--- src/rtl/stage_mem_lsu.sv ---
`default_nettype none
// ============================================================================
//  Module   : stage_mem_lsu
//  Purpose  : Memory-access pipeline stage. Launches loads and stores to a
//             variable-latency data memory over a req/ack handshake. Stalls
//             the front of the pipeline while an access is outstanding.
//             Owns the MEM/WR pipeline register.
//  Revision : 1.0  initial release
// ----------------------------------------------------------------------------
//  Ports
//    Clk, Rst_n         clock (rising edge); synchronous active-low reset
//    MEMin_*            EX/MEM register contents (held stable while stalled)
//    WR_RegDin/Rw/RegWr write-back stage result, used to forward store data
//    Mem_Req/We/Addr/WData/BE
//                       registered request to the data memory
//    Mem_Ack/RData      memory response
//    Stall              freezes IF/ID/EX and the EX/MEM register
//    PCSrc, Btarg_or_Jtarg
//                       redirect request and its target
//    WRin_*             registered MEM/WR outputs
// ============================================================================
module stage_mem_lsu #(
    parameter int DATA_W      = 32,
    parameter int ADDR_W      = 32,
    parameter int REG_AW      = 5,
    parameter int MEM_TIMEOUT = 15
) (
    input  logic                Clk,
    input  logic                Rst_n,
    input  logic                MEMin_Valid,
    input  logic [ADDR_W-1:0]   MEMin_ALUout,
    input  logic [DATA_W-1:0]   MEMin_busB,
    input  logic [REG_AW-1:0]   MEMin_Rt,
    input  logic [REG_AW-1:0]   MEMin_Rw,
    input  logic                MEMin_RegWr,
    input  logic                MEMin_MemtoReg,
    input  logic                MEMin_MemRd,
    input  logic                MEMin_MemWr,
    input  logic                MEMin_Branch,
    input  logic                MEMin_Jump,
    input  logic                MEMin_Zero,
    input  logic                MEMin_Overflow,
    input  logic [1:0]          MEMin_Size,
    input  logic                MEMin_SignExt,
    input  logic [ADDR_W-1:0]   MEMin_Btarg,
    input  logic [ADDR_W-1:0]   MEMin_Jtarg,
    input  logic [DATA_W-1:0]   WR_RegDin,
    input  logic [REG_AW-1:0]   WR_Rw,
    input  logic                WR_RegWr,
    output logic                Mem_Req,
    output logic                Mem_We,
    output logic [ADDR_W-1:0]   Mem_Addr,
    output logic [DATA_W-1:0]   Mem_WData,
    output logic [DATA_W/8-1:0] Mem_BE,
    input  logic                Mem_Ack,
    input  logic [DATA_W-1:0]   Mem_RData,
    output logic                Stall,
    output logic                PCSrc,
    output logic [ADDR_W-1:0]   Btarg_or_Jtarg,
    output logic                WRin_Valid,
    output logic                WRin_RegWr,
    output logic                WRin_MemtoReg,
    output logic                WRin_Overflow,
    output logic                WRin_AddrExc,
    output logic                WRin_BusErr,
    output logic [DATA_W-1:0]   WRin_Dout,
    output logic [DATA_W-1:0]   WRin_ALUout,
    output logic [REG_AW-1:0]   WRin_Rw
);

    localparam int c_nbytes = DATA_W / 8;
    localparam int c_offw   = $clog2(c_nbytes);

    localparam logic [1:0] c_st_idle = 2'd0;
    localparam logic [1:0] c_st_wait = 2'd1;
    localparam logic [1:0] c_st_done = 2'd2;

    logic [1:0]          r_state;
    logic [1:0]          w_state_nxt;
    logic [7:0]          r_cnt;
    logic                r_buserr;
    logic [DATA_W-1:0]   r_load_data;

    logic                w_access;
    logic                w_size_bad;
    logic                w_misaligned;
    logic                w_launch;
    logic                w_timeout;
    logic                w_stall;
    logic [c_offw-1:0]   w_off;
    logic [DATA_W-1:0]   w_st_src;
    logic [DATA_W-1:0]   w_wdata;
    logic [7:0]          w_be_mask;
    logic [c_nbytes-1:0] w_be;
    logic [2:0]          w_lane_mask;
    logic [DATA_W-1:0]   w_shifted;
    logic [DATA_W-1:0]   w_size_mask;
    logic                w_sign;
    logic [DATA_W-1:0]   w_load_ext;

    // ------------------------------------------------------------------
    // Access decode and alignment
    // ------------------------------------------------------------------
    assign w_access = MEMin_Valid & (MEMin_MemRd | MEMin_MemWr);
    assign w_off    = MEMin_ALUout[c_offw-1:0];

    always_comb begin
        w_size_bad = 1'b0;
        case (MEMin_Size)
            2'd0:    w_size_bad = 1'b0;
            2'd1:    w_size_bad = MEMin_ALUout[0];
            2'd2:    w_size_bad = |MEMin_ALUout[1:0];
            default: w_size_bad = (DATA_W == 32) || (|MEMin_ALUout[2:0]);
        endcase
    end

    // Alignment only matters for real memory accesses; ALU results with
    // arbitrary low bits must not be flagged.
    assign w_misaligned = w_access & w_size_bad;
    assign w_launch     = w_access & ~w_misaligned;
    assign w_timeout    = (r_cnt == 8'(MEM_TIMEOUT - 1));

    // ------------------------------------------------------------------
    // Store lanes: forwarded source, replicated data, byte enables
    // ------------------------------------------------------------------
    assign w_st_src = (WR_RegWr && (WR_Rw == MEMin_Rt) && (MEMin_Rt != '0))
                      ? WR_RegDin : MEMin_busB;

    always_comb begin
        w_be_mask   = 8'h01;
        w_lane_mask = 3'd0;
        case (MEMin_Size)
            2'd0:    begin w_be_mask = 8'h01; w_lane_mask = 3'd0; end
            2'd1:    begin w_be_mask = 8'h03; w_lane_mask = 3'd1; end
            2'd2:    begin w_be_mask = 8'h0F; w_lane_mask = 3'd3; end
            default: begin w_be_mask = 8'hFF; w_lane_mask = 3'd7; end
        endcase
    end

    assign w_be = w_be_mask[c_nbytes-1:0] << w_off;

    // Each memory byte lane takes the source byte whose index is the lane
    // number modulo the access size, which replicates the operand.
    always_comb begin
        w_wdata = '0;
        for (int b = 0; b < c_nbytes; b++) begin
            w_wdata[b*8 +: 8] =
                w_st_src[{(3'(b) & w_lane_mask & 3'(c_nbytes - 1)), 3'b000} +: 8];
        end
    end

    // ------------------------------------------------------------------
    // Load extraction and extension
    // ------------------------------------------------------------------
    assign w_shifted = Mem_RData >> {w_off, 3'b000};

    always_comb begin
        w_size_mask = DATA_W'(8'hFF);
        w_sign      = w_shifted[7];
        case (MEMin_Size)
            2'd0:    begin w_size_mask = DATA_W'(8'hFF);         w_sign = w_shifted[7];        end
            2'd1:    begin w_size_mask = DATA_W'(16'hFFFF);      w_sign = w_shifted[15];       end
            2'd2:    begin w_size_mask = DATA_W'(32'hFFFF_FFFF); w_sign = w_shifted[31];       end
            default: begin w_size_mask = '1;                     w_sign = w_shifted[DATA_W-1]; end
        endcase
    end

    assign w_load_ext = (w_shifted & w_size_mask) |
                        ((MEMin_SignExt & w_sign) ? ~w_size_mask : '0);

    // ------------------------------------------------------------------
    // Handshake FSM
    // ------------------------------------------------------------------
    always_ff @(posedge Clk) begin
        if (!Rst_n) begin
            r_state <= c_st_idle;
        end else begin
            r_state <= w_state_nxt;
        end
    end

    always_comb begin
        w_state_nxt = r_state;
        w_stall     = 1'b0;
        case (r_state)
            c_st_idle: begin
                if (w_launch) begin
                    w_stall     = 1'b1;
                    w_state_nxt = c_st_wait;
                end
            end
            c_st_wait: begin
                w_stall = 1'b1;
                if (Mem_Ack || w_timeout) begin
                    w_state_nxt = c_st_done;
                end
            end
            c_st_done: begin
                w_state_nxt = c_st_idle;
            end
            default: begin
                w_state_nxt = c_st_idle;
            end
        endcase
    end

    assign Stall = w_stall;

    // Memory request, timeout counter and access result.
    always_ff @(posedge Clk) begin
        if (!Rst_n) begin
            Mem_Req     <= 1'b0;
            Mem_We      <= 1'b0;
            Mem_Addr    <= '0;
            Mem_WData   <= '0;
            Mem_BE      <= '0;
            r_cnt       <= '0;
            r_buserr    <= 1'b0;
            r_load_data <= '0;
        end else begin
            case (r_state)
                c_st_idle: begin
                    if (w_launch) begin
                        Mem_Req     <= 1'b1;
                        Mem_We      <= MEMin_MemWr;
                        Mem_Addr    <= {MEMin_ALUout[ADDR_W-1:c_offw], {c_offw{1'b0}}};
                        Mem_WData   <= w_wdata;
                        Mem_BE      <= w_be;
                        r_cnt       <= '0;
                        r_buserr    <= 1'b0;
                        r_load_data <= '0;
                    end
                end
                c_st_wait: begin
                    // An ack in the expiry cycle wins over the timeout.
                    if (Mem_Ack) begin
                        Mem_Req     <= 1'b0;
                        r_load_data <= w_load_ext;
                    end else if (w_timeout) begin
                        Mem_Req     <= 1'b0;
                        r_buserr    <= 1'b1;
                        r_load_data <= '0;
                    end else begin
                        r_cnt <= r_cnt + 8'd1;
                    end
                end
                default: begin
                    // DONE: result consumed by MEM/WR this edge; clear it so
                    // following pass-through instructions see a clean state.
                    r_cnt       <= '0;
                    r_buserr    <= 1'b0;
                    r_load_data <= '0;
                end
            endcase
        end
    end

    // ------------------------------------------------------------------
    // MEM/WR pipeline register
    // ------------------------------------------------------------------
    always_ff @(posedge Clk) begin
        if (!Rst_n) begin
            WRin_Valid    <= 1'b0;
            WRin_RegWr    <= 1'b0;
            WRin_MemtoReg <= 1'b0;
            WRin_Overflow <= 1'b0;
            WRin_AddrExc  <= 1'b0;
            WRin_BusErr   <= 1'b0;
            WRin_Dout     <= '0;
            WRin_ALUout   <= '0;
            WRin_Rw       <= '0;
        end else if (w_stall) begin
            WRin_Valid <= 1'b0;
            WRin_RegWr <= 1'b0;
        end else begin
            WRin_Valid    <= MEMin_Valid;
            WRin_RegWr    <= MEMin_RegWr & MEMin_Valid & ~w_misaligned & ~r_buserr;
            WRin_MemtoReg <= MEMin_MemtoReg;
            WRin_Overflow <= MEMin_Overflow;
            WRin_AddrExc  <= w_misaligned;
            WRin_BusErr   <= r_buserr;
            WRin_Dout     <= r_load_data;
            WRin_ALUout   <= DATA_W'(MEMin_ALUout);
            WRin_Rw       <= MEMin_Rw;
        end
    end

    // ------------------------------------------------------------------
    // Control transfer: only fires in the non-stalled cycle, so once per
    // instruction.
    // ------------------------------------------------------------------
    assign PCSrc          = MEMin_Valid & ~w_stall &
                            (MEMin_Jump | (MEMin_Branch & MEMin_Zero));
    assign Btarg_or_Jtarg = MEMin_Jump ? MEMin_Jtarg : MEMin_Btarg;

endmodule
`default_nettype wire

--- config.mk ---
export PLATFORM = ihp-sg13g2
export DESIGN_NAME = stage_mem_lsu
export DESIGN_NICKNAME = d
export VERILOG_FILES = /design/src/rtl/stage_mem_lsu.sv
export SDC_FILE = /design/constraint.sdc
export NUM_CORES = 1
export LEC_CHECK = 0
export BUFFER_PORTS_ARGS = -buffer_cell sg13g2_buf_2
export CORE_ASPECT_RATIO = 1.2
export CORE_MARGIN = 17
export CORE_UTILIZATION = 55
export DETAILED_ROUTE_END_ITERATION = 7
export PLACE_DENSITY_LB_ADDON = 0.2
export SLEW_MARGIN = 20
export SYNTH_ARGS = -nofsm -noshare
export SYNTH_HDL_FRONTEND = slang
export SYNTH_SLANG_ARGS = --single-unit
--- constraint.sdc ---
create_clock -name Clk -period 2 [get_ports Clk]
set_input_delay 0.1 -clock Clk [delete_from_list [all_inputs] [get_ports Clk]]
set_output_delay 0.1 -clock Clk [all_outputs]
set_load 0.01 [all_outputs]
# ---- Word-level counts from Yosys, hierarchy flattened
# Index checks and enable logic that the tools add are counted.
dict set report classes {
  n_addsub 1
  n_eq_ne 11
  shift 5
  n_mux 29
  bitwise 19
  reduce_logical 15
}
# cell n
set ops {}
lappend ops {{32-bit 2-to-1 mux} 6}
lappend ops {{32-bit one-hot mux with 2 select lines} 2}
lappend ops {{32-bit by 6-bit indexed part select with 8-bit output} 2}
lappend ops {{32-bit bitwise AND} 1}
lappend ops {{32-bit inverter} 1}
lappend ops {{32-bit OR} 1}
lappend ops {{32-bit by 5-bit indexed part select with 8-bit output} 1}
lappend ops {{32-bit by 5-bit right shift with 32-bit output} 1}
lappend ops {{8-bit 2-to-1 mux} 3}
lappend ops {{8-bit one-hot mux with 2 select lines} 1}
lappend ops {{4-bit one-hot mux with 3 select lines} 1}
lappend ops {{1-bit bitwise AND} 10}
lappend ops {{2-bit inequality test, second input constant} 5}
lappend ops {{3-bit AND reduction} 3}
lappend ops {{8-bit by 1-bit adder with 8-bit output, second input constant} 1}
lappend ops {{8-bit by 4-bit == test with 1-bit output, second input constant} 1}
lappend ops {{1-bit one-hot mux with 2 select lines} 4}
lappend ops {{1-bit 2-to-1 mux} 7}
lappend ops {{2-bit one-hot mux with 3 select lines} 1}
lappend ops {{2-bit AND reduction} 3}
lappend ops {{5-bit == test} 1}
lappend ops {{5-bit nonzero test} 1}
lappend ops {{2-bit by 1-bit == test with 1-bit output, second input constant} 2}
lappend ops {{2-bit zero test} 2}
lappend ops {{12 further kinds} 19}
dict set report totals {
  register_bits 186
  inputBits 223
  out_inout_bits 179
  elab_cells 98
}

# ---- Longest topological paths before layout
# Gate-level depths: netlist (run 1).
dict set report logic_depth {
  ltp_word 10
  ltp_mapped 11
  ltp_nobuf 6
}

# ---- Worst setup path after synthesis (run 1)
# OpenSTA, ideal clock, no wires.
dict set report synth_timing {
  path_kind {register to register}
  startpoint {register r_state[0]}
  endpoint {register r_load_data[10]}
  setup_time_ps 128
  arrival_time_ps 989
  required_time_ps 1872
  setup_slack_ps 883
  stages_incl_launch_ff 10
  n_path_buf 3
  synth_period_minus_slack_ps 1117
  path_cell_list {dfrbpq_1 inv_1 nor2_2 and2_1 buf_2 nand2_1 buf_2 or2_1 buf_1 o21ai_1}
}
dict set report synth_via {
  elab_chain_cells 3
  elab_cells_between_ends 6
  cone_classes {eq/ne: 3; mux: 1; reduce/logical: 2}
}
# element line
set synth_lines {}
lappend synth_lines {{start, declared} 78} ;# logic [1:0] r_state;
lappend synth_lines {{start signal, assigned} 176} ;# r_state <= c_st_idle;
lappend synth_lines {{start signal, assigned} 178} ;# r_state <= w_state_nxt;
lappend synth_lines {{2-bit by 1-bit == test with 1-bit output / 2-bit zero test (equally long branches)} 221} ;# case (r_state)
lappend synth_lines {{3-bit inequality test (no source line) / 2-bit inequality test (equally long branches)} --}
lappend synth_lines {{2-bit AND reduction (no source line)} --}
lappend synth_lines {{end signal, assigned} 238} ;# r_load_data <= w_load_ext;
lappend synth_lines {{end, declared} 82} ;# logic [DATA_W-1:0] r_load_data;
# Several ways; a longest one is shown, not always the timed one.
# A chain may end at the register's enable or synchronous reset.

# ---- Worst setup path after layout (run 1)
dict set report layout_timing {
  startpoint {input MEMin_MemWr}
  endpoint {output PCSrc}
}
dict set report layout_via {
  elab_chain_cells 10
}
# element line
set layout_lines {}
lappend layout_lines {{start, declared} 38} ;# input logic MEMin_MemWr,
lappend layout_lines {{1-bit OR (*)} 104} ;# assign w_access = MEMin_Valid & (MEMin_MemRd | MEMin_MemWr);
lappend layout_lines {{1-bit bitwise AND (*)} 104}
lappend layout_lines {{1-bit bitwise AND} 119} ;# assign w_misaligned = w_access & w_size_bad;
lappend layout_lines {{1-bit inverter} 120} ;# assign w_launch = w_access & ~w_misaligned;
lappend layout_lines {{1-bit bitwise AND (*)} 120}
lappend layout_lines {{1-bit 2-to-1 mux (*)} 187} ;# if (w_launch) begin
lappend layout_lines {{1-bit one-hot mux with 2 select lines (*)} 185} ;# case (r_state)
lappend layout_lines {{1-bit inverter (*)} 292} ;# assign PCSrc = MEMin_Valid & ~w_stall &
lappend layout_lines {{1-bit bitwise AND (*) (2 in a row)} 292}
lappend layout_lines {{end, declared} 58} ;# output logic PCSrc,
# Mark *: on every way between the ends. The rest lies on a longest branch, timed or not.

==> results of run 1 <==
-- through the flow --
step	area, sq um	instances	total power, mW	utilization [%]
6_report	25310	1763	9.971	77.97
5_1_grt	25310	1763	10.24	77.97
4_1_cts	25290	1761	9.939	77.91
3_5_place_dp	22790	1647	6.344	70.21
3_3_place_gp	22790	1647	6.319	70.21
2_1_floorplan	19440	1222	5.942	-
-- worst max-delay path, delay by kind of cell --
kind / cells / cell delay [ns]
buffers and inverters: 5 / 0.90
AOI/OAI and AO/OA: 2 / 0.40
and+or+nand+nor: 2 / 0.29
-- flip-flops by register name, indices dropped and copies added, names as in the netlist --
| name | count |
|---|---|
| Mem_Req | 1 |
| WRin_Rw | 5 |
| WRin_Valid | 1 |
| WRin_AddrExc | 1 |
| Mem_We | 1 |
| WRin_Overflow | 1 |
| r_load_data | 32 |
| WRin_BusErr | 1 |
| r_state | 2 |
| Mem_WData | 32 |
| WRin_RegWr | 1 |
| WRin_Dout | 32 |
| r_cnt | 8 |
| r_buserr | 1 |
| WRin_MemtoReg | 1 |
| WRin_ALUout | 32 |
| Mem_Addr | 30 |
| Mem_BE | 4 |
-- path summary, 6_finish.rpt --
check | from | slack, ns | to
setup reg to reg | r_state[1] | 0.39 | Mem_We
hold / removal | Mem_RData[31] | 0.02 | r_load_data[31]
hold reg to reg | r_load_data[19] | 0.28 | r_load_data[19]
setup / recovery | MEMin_MemWr | 0.19 | PCSrc
-- layout by cell type, fill, tap and decap left out, drive strengths merged, types with 11 or more instances in the layout --
cell and instances:
nand2 199, nor2b 14, inv 29, tiehi 186
o21ai 78, dfrbpq 186, mux4 25, a21oi 166
dlygate4sd3 59, buf 570, nor2 47, a22oi 11
nand2b 74, mux2 59
-- cell families after synthesis --
kind of cell / synth area share, %
AO/OA/AOI/OAI: 13.96
other: 0.08025
XOR/XNOR: 0.3210
AND/OR/NAND/NOR: 17.04
multiplexers: 11.18
buffers and inverters: 7.032
flip-flops: 50.38
-- area by class of cell --
class | count | share of cell area [%]
Clock inverter | 6 | 0.1291
Sequential cell | 186 | 36.01
Inverter | 23 | 0.4947
Multi-Input combinational cell | 731 | 30.40
Tie cell | 188 | 5.392
Timing Repair Buffer | 580 | 21.63
Clock buffer | 49 | 5.944
-- layer usage --
layer | vias to the layer above | global-route usage (%) | share of wire [%]
Metal5 | - | 0.03804 | 0.074
Metal1 | 4962 | - | -
Metal3 | 298 | 21.42 | 45
Metal2 | 4489 | 33.75 | 51
Metal4 | 2 | 0.2450 | 3.8
-- timing repair --
item / 4_1_cts / 5_1_grt
resized for setup: 0 / 1
endpoints found under the hold margin: 88 / 0
setup buffers: 0 / 2
hold buffers: 59 / 0
endpoints found under the setup margin: 0 / 3
-- power by group through the flow --
stage / combinational (mW) / clock, mW / sequential [mW]
floorplan: 0.603 / 0 / 5.34
global placement: 0.997 / 0 / 5.32
finish: 1.13 / 3.56 / 5.29
detailed placement: 1.02 / 0 / 5.33
CTS: 1.10 / 3.56 / 5.28
global route: 1.22 / 3.73 / 5.29
==> impl_metrics.tcl, run 1 <==
set metrics [dict create \
    status "finished, violations left" \
    violations "fanout limit" \
    die_area_sq_um 46430 \
    dominantRegCellSynth "sg13g2_dfrbpq_1" \
    worst_path_max_delay_cell "sg13g2_dlygate4sd3_1" \
    clkPwrFrac_pct 35.7 \
    routed-via-count 9751 \
    maximum_number_of_pins_on_one_net_before_global_route_repair 17 \
    cts_buffers 49 \
    core_area_sq_um 32460 \
    dr_wl_metal3_um 22200 \
    clockRootBuffer "sg13g2_buf_8" \
    syn-cell-area_sq_um 18090 \
    dr_wl_metal4_um 1863 \
    grt_first_pass_wirelength_um 72280 \
    power_frac_seq_pct 53.0 \
    wl_metal2_um 24750 \
    synth_cells 1036 \
    io_buffer_count 399 \
    clock_pin_transition_on_the_worst_setup_and_hold_timing_paths_ns 0.03 \
    final_net_count 1982 \
    min_delay_path_depth 3 \
    timing.final.hold_violations 0 \
    netlist_top_cells_count "sg13g2_nand2_1, sg13g2_dfrbpq_1, sg13g2_a21oi_1, sg13g2_o21ai_1, sg13g2_nand2b_1" \
    drv_fanout 1 \
    tap-cell-count 0 \
    clock_skew_ns 0.004204 \
    intPower_mw 8.158 \
    dp_hpwl_um 37400 \
    worstPathCellList "dlygate4sd3_1, buf_2, o21ai_1, o21ai_1, nor2b_2, buf_1, buf_1, nor3_1, buf_2" \
    postSynthAreaPerCell_sq_um 17.46 \
    fp.dieW_um 199.5 \
    detail_route.first_pass.iterations 5 \
    start_util_pct 55.73 \
    grt_setup_unrepaired "no" \
    synth.area.top_cells "sg13g2_dfrbpq_1, sg13g2_nand2_1, sg13g2_a21oi_1" \
    post-route-drc-count 0 \
    maximum_capacitance_violations 0 \
    n_diodes 0 \
    site_rows 52 \
    areaGrowthSynthToFinish_pct 39.90 \
    synth_top_area_share_pct 50.38 \
    leakage_power_total_nw 647.9 \
    routabilityCongestion 0.5870 \
    drt-vias-per-instance 5.531 \
    num_io_pins 402 \
    tritoncts_num_sinks 186 \
    ff2ff_path_depth 6 \
    postSynthRegisterBits 186 \
    yosys.cell_types.count 38 \
    power.share.switching_pct 18.17 \
    worst_hold_margin_ns 0.01618 \
    post-route-worst-setup-slack_ns 0.1943 \
    timing.slew.headroom_pct 81.35 \
    grt_antenna_before_repair 0 \
    drt_iter0_markers 600 \
    power_density_nw_per_um2 394.0 \
    routedWlPerCell_um 27.71 \
    placement.setup.worst_slack_ns 0.3202 \
    synth_largest_area_cell "sg13g2_dfrbpq_1" \
    crit_path_max_fanout 8 \
    drt-total-wl_um 48850 \
    period_share_pct 90.28 \
    cts_tree "done" \
    setup_tns_ns 0 \
    data_required_time_at_the_worst_endpoint_ns 1.90 \
    worst_path_largest_cell_delay_ns 0.37 \
    power_frac_comb_pct 11.3 \
    timing.critical_path.arrival_ns 1.71 \
    clock_latency_ns 0.37 \
    yosysWarnings 1 \
    die_boundary_height_um 232.7 \
    multi_input_comb_area_sq_um 7693 \
    gr-total-overflow 0 \
    synth.most_common_cell "sg13g2_nand2_1" \
    synth_sequential_area_ratio_pct 50.38 \
    drive_gt1_share_pct 26.77 \
    worstHoldPathType "in -> reg" \
    htree_levels 5 \
    global_route.usage.total_pct 13.56 \
    timing.critical_path.to_type "output port" \
    n_fill_cell 1309 \
    seqCellArea_sq_um 9112 \
    setup.worst_path.class "in -> out" \
    grt_pass1_vias 9898 \
    max_slew.worst_pin.slew_ns 0.4676 \
    finalMaxSlewViolations 0 \
    vdd_ir_drop_max_mv 17.56 \
    setup_failing_eps_final 0 \
    post-route-min-period_ns 1.806 \
    max-clock-path-buffers 3 \
    p_switching_mw 1.812 \
    detail-route-antenna-nets 0 \
    fmaxAchievable_mhz 553.8 \
    startpoint_type "primary input" \
]
(Power assumes the default switching activity.)
==> inputs of run 2 (changes only) <==
Settings changed: HOLD_SLACK_MARGIN from default to 0.06, SLEW_MARGIN 20 to default.
==> run 2 against run 1 <==
  * The run still ends with fanout limit unresolved
  * Global-route usage up 0.14 points
  * Via count up 1.7%
  * Combinational power about the same
  * Critical path depth unchanged
  * Clock skew about the same
  * Hold slack better by 0.068 ns
  * Routed wire length up 0.88%
  * Largest cell class unchanged
==> impl_metrics.tcl, run 2 (synthesis gave the netlist of run 1 again) <==
set metrics [dict create \
    timing.critical_path.arrival_ns 1.71 \
    period_share_pct 90.37 \
    vdd_ir_drop_max_mv 17.57 \
    power_density_nw_per_um2 389.0 \
    core_area_sq_um 32460 \
    clock_pin_transition_on_the_worst_setup_and_hold_timing_paths_ns 0.03 \
    io_buffer_count 399 \
    dr_wl_metal4_um 1777 \
    timing.final.hold_violations 0 \
    timing.slew.headroom_pct 81.10 \
    grt_antenna_before_repair 0 \
    site_rows 52 \
    maximum_capacitance_violations 0 \
    ff2ff_path_depth 6 \
    leakage_power_total_nw 636.9 \
    final_common_cell "sg13g2_buf_2" \
    routabilityCongestion 0.5870 \
    drt-total-wl_um 49280 \
    worst_hold_margin_ns 0.08413 \
    drv_fanout 1 \
    crit_path_max_fanout 8 \
    post-route-drc-count 0 \
    grt_setup_unrepaired "no" \
    tritoncts_num_sinks 186 \
    layoutNonFillerInstCount 1788 \
    final_cell_mix "sg13g2_buf_2, sg13g2_nand2_1, sg13g2_dfrbpq_1, sg13g2_tiehi, sg13g2_a21oi_1" \
    power_mw 10.00 \
    detail-route-antenna-nets 0 \
    cts_tree "done" \
    grt_pass1_vias 10030 \
    max-clock-path-buffers 3 \
    setup.worst_path.class "in -> out" \
    clockRootBuffer "sg13g2_buf_8" \
    data_required_time_at_the_worst_endpoint_ns 1.90 \
    status "finished, violations left" \
    start_util_pct 55.73 \
    num_io_pins 402 \
    post-route-worst-setup-slack_ns 0.1927 \
    timing.critical_path.to_type "output port" \
    routedWlPerCell_um 27.56 \
    setup_failing_eps_final 0 \
    maximum_number_of_pins_on_one_net_before_global_route_repair 17 \
    finalMaxSlewViolations 0 \
    violations "fanout limit" \
    drt-vias-per-instance 5.549 \
    dp_hpwl_um 37400 \
    dr_wl_metal3_um 22280 \
    min_delay_path_depth 4 \
    grt_first_pass_wirelength_um 73220 \
    post-route-min-period_ns 1.807 \
    fmaxAchievable_mhz 553.3 \
    wl_metal2_um 25170 \
    fp.dieW_um 199.5 \
    max_slew.worst_pin.slew_ns 0.4739 \
    worstHoldPathType "in -> reg" \
    die_boundary_height_um 232.7 \
    placement.setup.worst_slack_ns 0.3202 \
    clock_skew_ns 0.004515 \
    die_area_sq_um 46430 \
    areaGrowthSynthToFinish_pct 42.16 \
    clock_latency_ns 0.37 \
    drive_gt1_share_pct 26.40 \
    drt_iter0_markers 652 \
    routed-via-count 9921 \
    detail_route.first_pass.iterations 5 \
    top_layer_used "Metal5" \
    final_net_count 2007 \
    setup_tns_ns 0 \
    tap-cell-count 0 \
    global_route.usage.total_pct 13.70 \
    cts_buffers 49 \
    n_fill_cell 1258 \
    startpoint_type "primary input" \
    n_diodes 0 \
    place.detailed.instances 1647 \
    htree_levels 5 \
    gr-total-overflow 0 \
]
==> run 2: changes by cell type in the layout (fill, tap and decap cells not counted) <==
cell / previous run / this run
sg13g2_dlygate4sd3_1: 59 / 84
==> run 2: routing by layer <==
metal | up-vias | global-route usage (%)
Metal5 | - | 0.03804
Metal2 | 4570 | 34.18
Metal3 | 331 | 21.52
Metal1 | 5011 | -
Metal4 | 9 | 0.2921
==> run 2: timing repair <==
action,4_1_cts,5_1_grt
resized for setup,0,1
endpoints found under the hold margin,105,2
hold buffers,82,2
setup buffers,0,2
endpoints found under the setup margin,0,3
==> run 2: report_power, final <==
group / switching (mW) / internal [mW]
Clock: 1.17 / 2.38
Sequential: 0.0583 / 5.23
Combinational: 0.585 / 0.578
Total: 1.81 / 8.19
==> run 2: area by class of cell <==
type	count	area [sq um]	share of cell area, %
clock buffer	49	1504	5.850
clock inverter	6	32.66	0.1270
inverter	23	125.2	0.4869
multi-input combinational	731	7693	29.92
sequential	186	9112	35.44
tie	188	1364	5.306
timing repair buffer	605	5882	22.88
==> run 2: stage by stage <==
step                instance area, sq um  utilization (%)
global route                       25710            79.23
finish                             25710            79.23
detailed placement                 22790            70.21
CTS                                25660            79.07
floorplan                          19440                -
global placement                   22790            70.21
==> run 2: critical path, cell delays in order <==
cell and delay [ns]:
sg13g2_dlygate4sd3_1 0.37, sg13g2_buf_2 0.09, sg13g2_o21ai_1 0.28, sg13g2_o21ai_1 0.13, sg13g2_nor2b_2 0.15, sg13g2_buf_1 0.16
sg13g2_buf_1 0.16, sg13g2_nor3_1 0.14, sg13g2_buf_2 0.12
==> run 2: final timing paths <==
path / end / from / slack [ns]
max: PCSrc / MEMin_MemWr / 0.19
min: Mem_WData[27] / MEMin_busB[27] / 0.08
max reg2reg: Mem_We / r_state[1] / 0.38
min reg2reg: r_load_data[19] / r_load_data[19] / 0.29
==> inputs of run 3 (changes only) <==
Settings changed: CELL_PAD_IN_SITES_DETAIL_PLACEMENT from default to 0, CELL_PAD_IN_SITES_GLOBAL_PLACEMENT from default to 2, CORE_UTILIZATION 55 to 35.
==> run 3 against run 2 <==
  * The flow still finishes with violations (fanout limit)
  * Final area rose by 0.30%
  * Worst setup slack improved by 0.022 ns
  * Sequential power barely moved
  * Critical path depth is the same
  * Critical path type is now in -> reg
==> impl_metrics.tcl, run 3 (synthesis gave the netlist of run 1 again) <==
set metrics [dict create \
    layoutNonFillerInstCount 1792 \
    data_required_time_at_the_worst_endpoint_ns 2.27 \
    power_density_nw_per_um2 388.6 \
    clockRootBuffer "sg13g2_buf_8" \
    tritoncts_num_sinks 186 \
    max_slew.worst_pin.slew_ns 0.3240 \
    final_net_count 2011 \
    startpoint_type "primary input" \
    site_rows 65 \
    post-route-min-period_ns 1.785 \
    ff2ff_path_depth 7 \
    cts_buffers 49 \
    final_common_cell "sg13g2_buf_2" \
    worst_path_max_delay_cell "sg13g2_dlygate4sd3_1" \
    fmaxAchievable_mhz 560.3 \
    power_frac_comb_pct 11.5 \
    timing.final.hold_violations 0 \
    clock_latency_ns 0.38 \
    setup_failing_eps_final 0 \
    vdd_ir_drop_max_mv 7.959 \
    routabilityCongestion 0.5789 \
    max-clock-path-buffers 3 \
    n_diodes 0 \
    grt_pass1_vias 10100 \
    worstPathCellList "dlygate4sd3_1, buf_2, buf_1, buf_1, buf_1, mux4_1, dlygate4sd3_1, nor2_1, nor2_1" \
    setup_tns_ns 0 \
    tap-cell-count 0 \
    io_buffer_count 399 \
    grt_first_pass_wirelength_um 71860 \
    timing.critical_path.mode_cell "sg13g2_buf_1" \
    final_cell_mix "sg13g2_buf_2, sg13g2_nand2_1, sg13g2_dfrbpq_1, sg13g2_tiehi, sg13g2_a21oi_1" \
    p_switching_mw 1.824 \
    min_delay_path_depth 5 \
    htree_levels 5 \
    r2r_end "r_load_data[20]" \
    post-route-drc-count 0 \
    core_area_sq_um 50830 \
    maximum_capacitance_violations 0 \
    crit_path_max_fanout 8 \
    dp_hpwl_um 39190 \
    status "finished, violations left" \
    timing.critical_path.max_delay_family "buffers and inverters" \
    drv_fanout 1 \
    drt-total-wl_um 48540 \
    leakage_power_total_nw 1713 \
    die_boundary_height_um 283.0 \
    clock_skew_ns 0.004375 \
    detail_route.first_pass.iterations 4 \
    violations "fanout limit" \
    worst_path_largest_cell_delay_ns 0.38 \
    routedWlPerCell_um 27.09 \
    power_frac_seq_pct 52.7 \
    timing.slew.headroom_pct 87.08 \
    drt-vias-per-instance 5.199 \
    power_mw 10.02 \
    num_io_pins 402 \
    global_route.usage.total_pct 9.169 \
    period_share_pct 89.25 \
    intPower_mw 8.196 \
    areaGrowthSynthToFinish_pct 42.58 \
    worstHoldEndpoint "r_load_data[15]" \
    routed-via-count 9317 \
    fp.dieW_um 241.5 \
    timing.critical_path.arrival_ns 2.05 \
    grt_setup_unrepaired "no" \
    clock_pin_transition_on_the_worst_setup_and_hold_timing_paths_ns 0.03 \
    die_area_sq_um 68360 \
    finalMaxSlewViolations 0 \
    start_util_pct 35.58 \
    power.share.switching_pct 18.20 \
    gr-total-overflow 0 \
    worstHoldPathType "in -> reg" \
    place.detailed.instances 1651 \
    grt_antenna_before_repair 0 \
    hold_start "MEMin_SignExt" \
    clkPwrFrac_pct 35.8 \
    setup.reg_to_reg.worst_slack_ns 0.56 \
    worstPathBufferInverterCount 6 \
    drive_gt1_share_pct 26.79 \
    detailed_place.area_sq_um 22850 \
    maximum_number_of_pins_on_one_net_before_global_route_repair 17 \
    timing.critical_path.to_type "register" \
    stdcell_area_sq_um 25790 \
    timing.rr.start "r_state[1]" \
    detail-route-antenna-nets 0 \
    drt_iter0_markers 369 \
    cts_tree "done" \
    post-route-worst-setup-slack_ns 0.2151 \
    setup.worst_path.class "in -> reg" \
    placement.setup.worst_slack_ns 0.4312 \
]
## run 3: cell types whose count changed in the layout (fill, tap and decap cells not counted)
cell / before / now
sg13g2_buf_2: 402 / 408
sg13g2_buf_1: 119 / 114
sg13g2_nor2b_1: 12 / 13
sg13g2_buf_8: 33 / 35
sg13g2_nor2b_2: 2 / 1
sg13g2_buf_4: 0 / 1
## run 3: worst max path at each step
stage,cells past startpoint,end,start,slack (ns)
floorplan,9,r_load_data[10],r_state[0],0.88
global placement,7,Mem_Addr[30],MEMin_MemWr,0.44
detailed placement,7,Mem_Addr[30],MEMin_MemWr,0.43
CTS,10,PCSrc,MEMin_MemWr,0.06
global route,11,PCSrc,MEMin_ALUout[1],0.02
finish,9,Mem_WData[24],MEMin_Size[1],0.22
## run 3: what timing repair did
item,CTS,global route
endpoints found under the setup margin,0,1
endpoints found under the hold margin,108,0
resized for setup,0,1
setup buffers,0,2
hold buffers,84,0
## run 3: final cells by class
type	instances	area, sq um
Clock inverter	6	32.66
Fill cell	3024	25040
Inverter	23	125.2
Sequential cell	186	9112
Multi-Input combinational cell	731	7689
Tie cell	188	1364
Timing Repair Buffer	609	5962
Clock buffer	49	1504
## run 3: power by group through the flow
stage                     logic, mW  clock network (mW)  registers (mW)
after floorplan               0.603                   0            5.34
after global placement         1.04                   0            5.32
after detailed placement       1.04                   0            5.32
after CTS                      1.15                3.66            5.28
after global routing           1.27                3.82            5.29
final                          1.15                3.59            5.28
## run 3: worst min-delay path, delay by kind of cell
kind | cells | cell delay [ns]
simple gates | 1 | 0.04
buf+inv | 1 | 0.07
compound gates | 3 | 0.22
## run 3: per-stage QoR
step | hold WS [ns] | util (%)
global route | 0.07231 | 50.74
detailed placement | 0.2780 | 44.95
finish | 0.08215 | 50.74
floorplan | 0.2058 | -
global placement | 0.2752 | 44.95
CTS | 0.06370 | 50.67
## run 3: routing by layer
layer   part of all wire, %  wire, um  global-route usage, %  vias to the layer above
Metal1                    -         -                      -                     5031
Metal4                 0.99       481                 0.1010                        0
Metal2                   53     25720                  21.85                     4225
Metal5                    0         0                      0                        -
Metal3                   46     22340                  15.33                       61
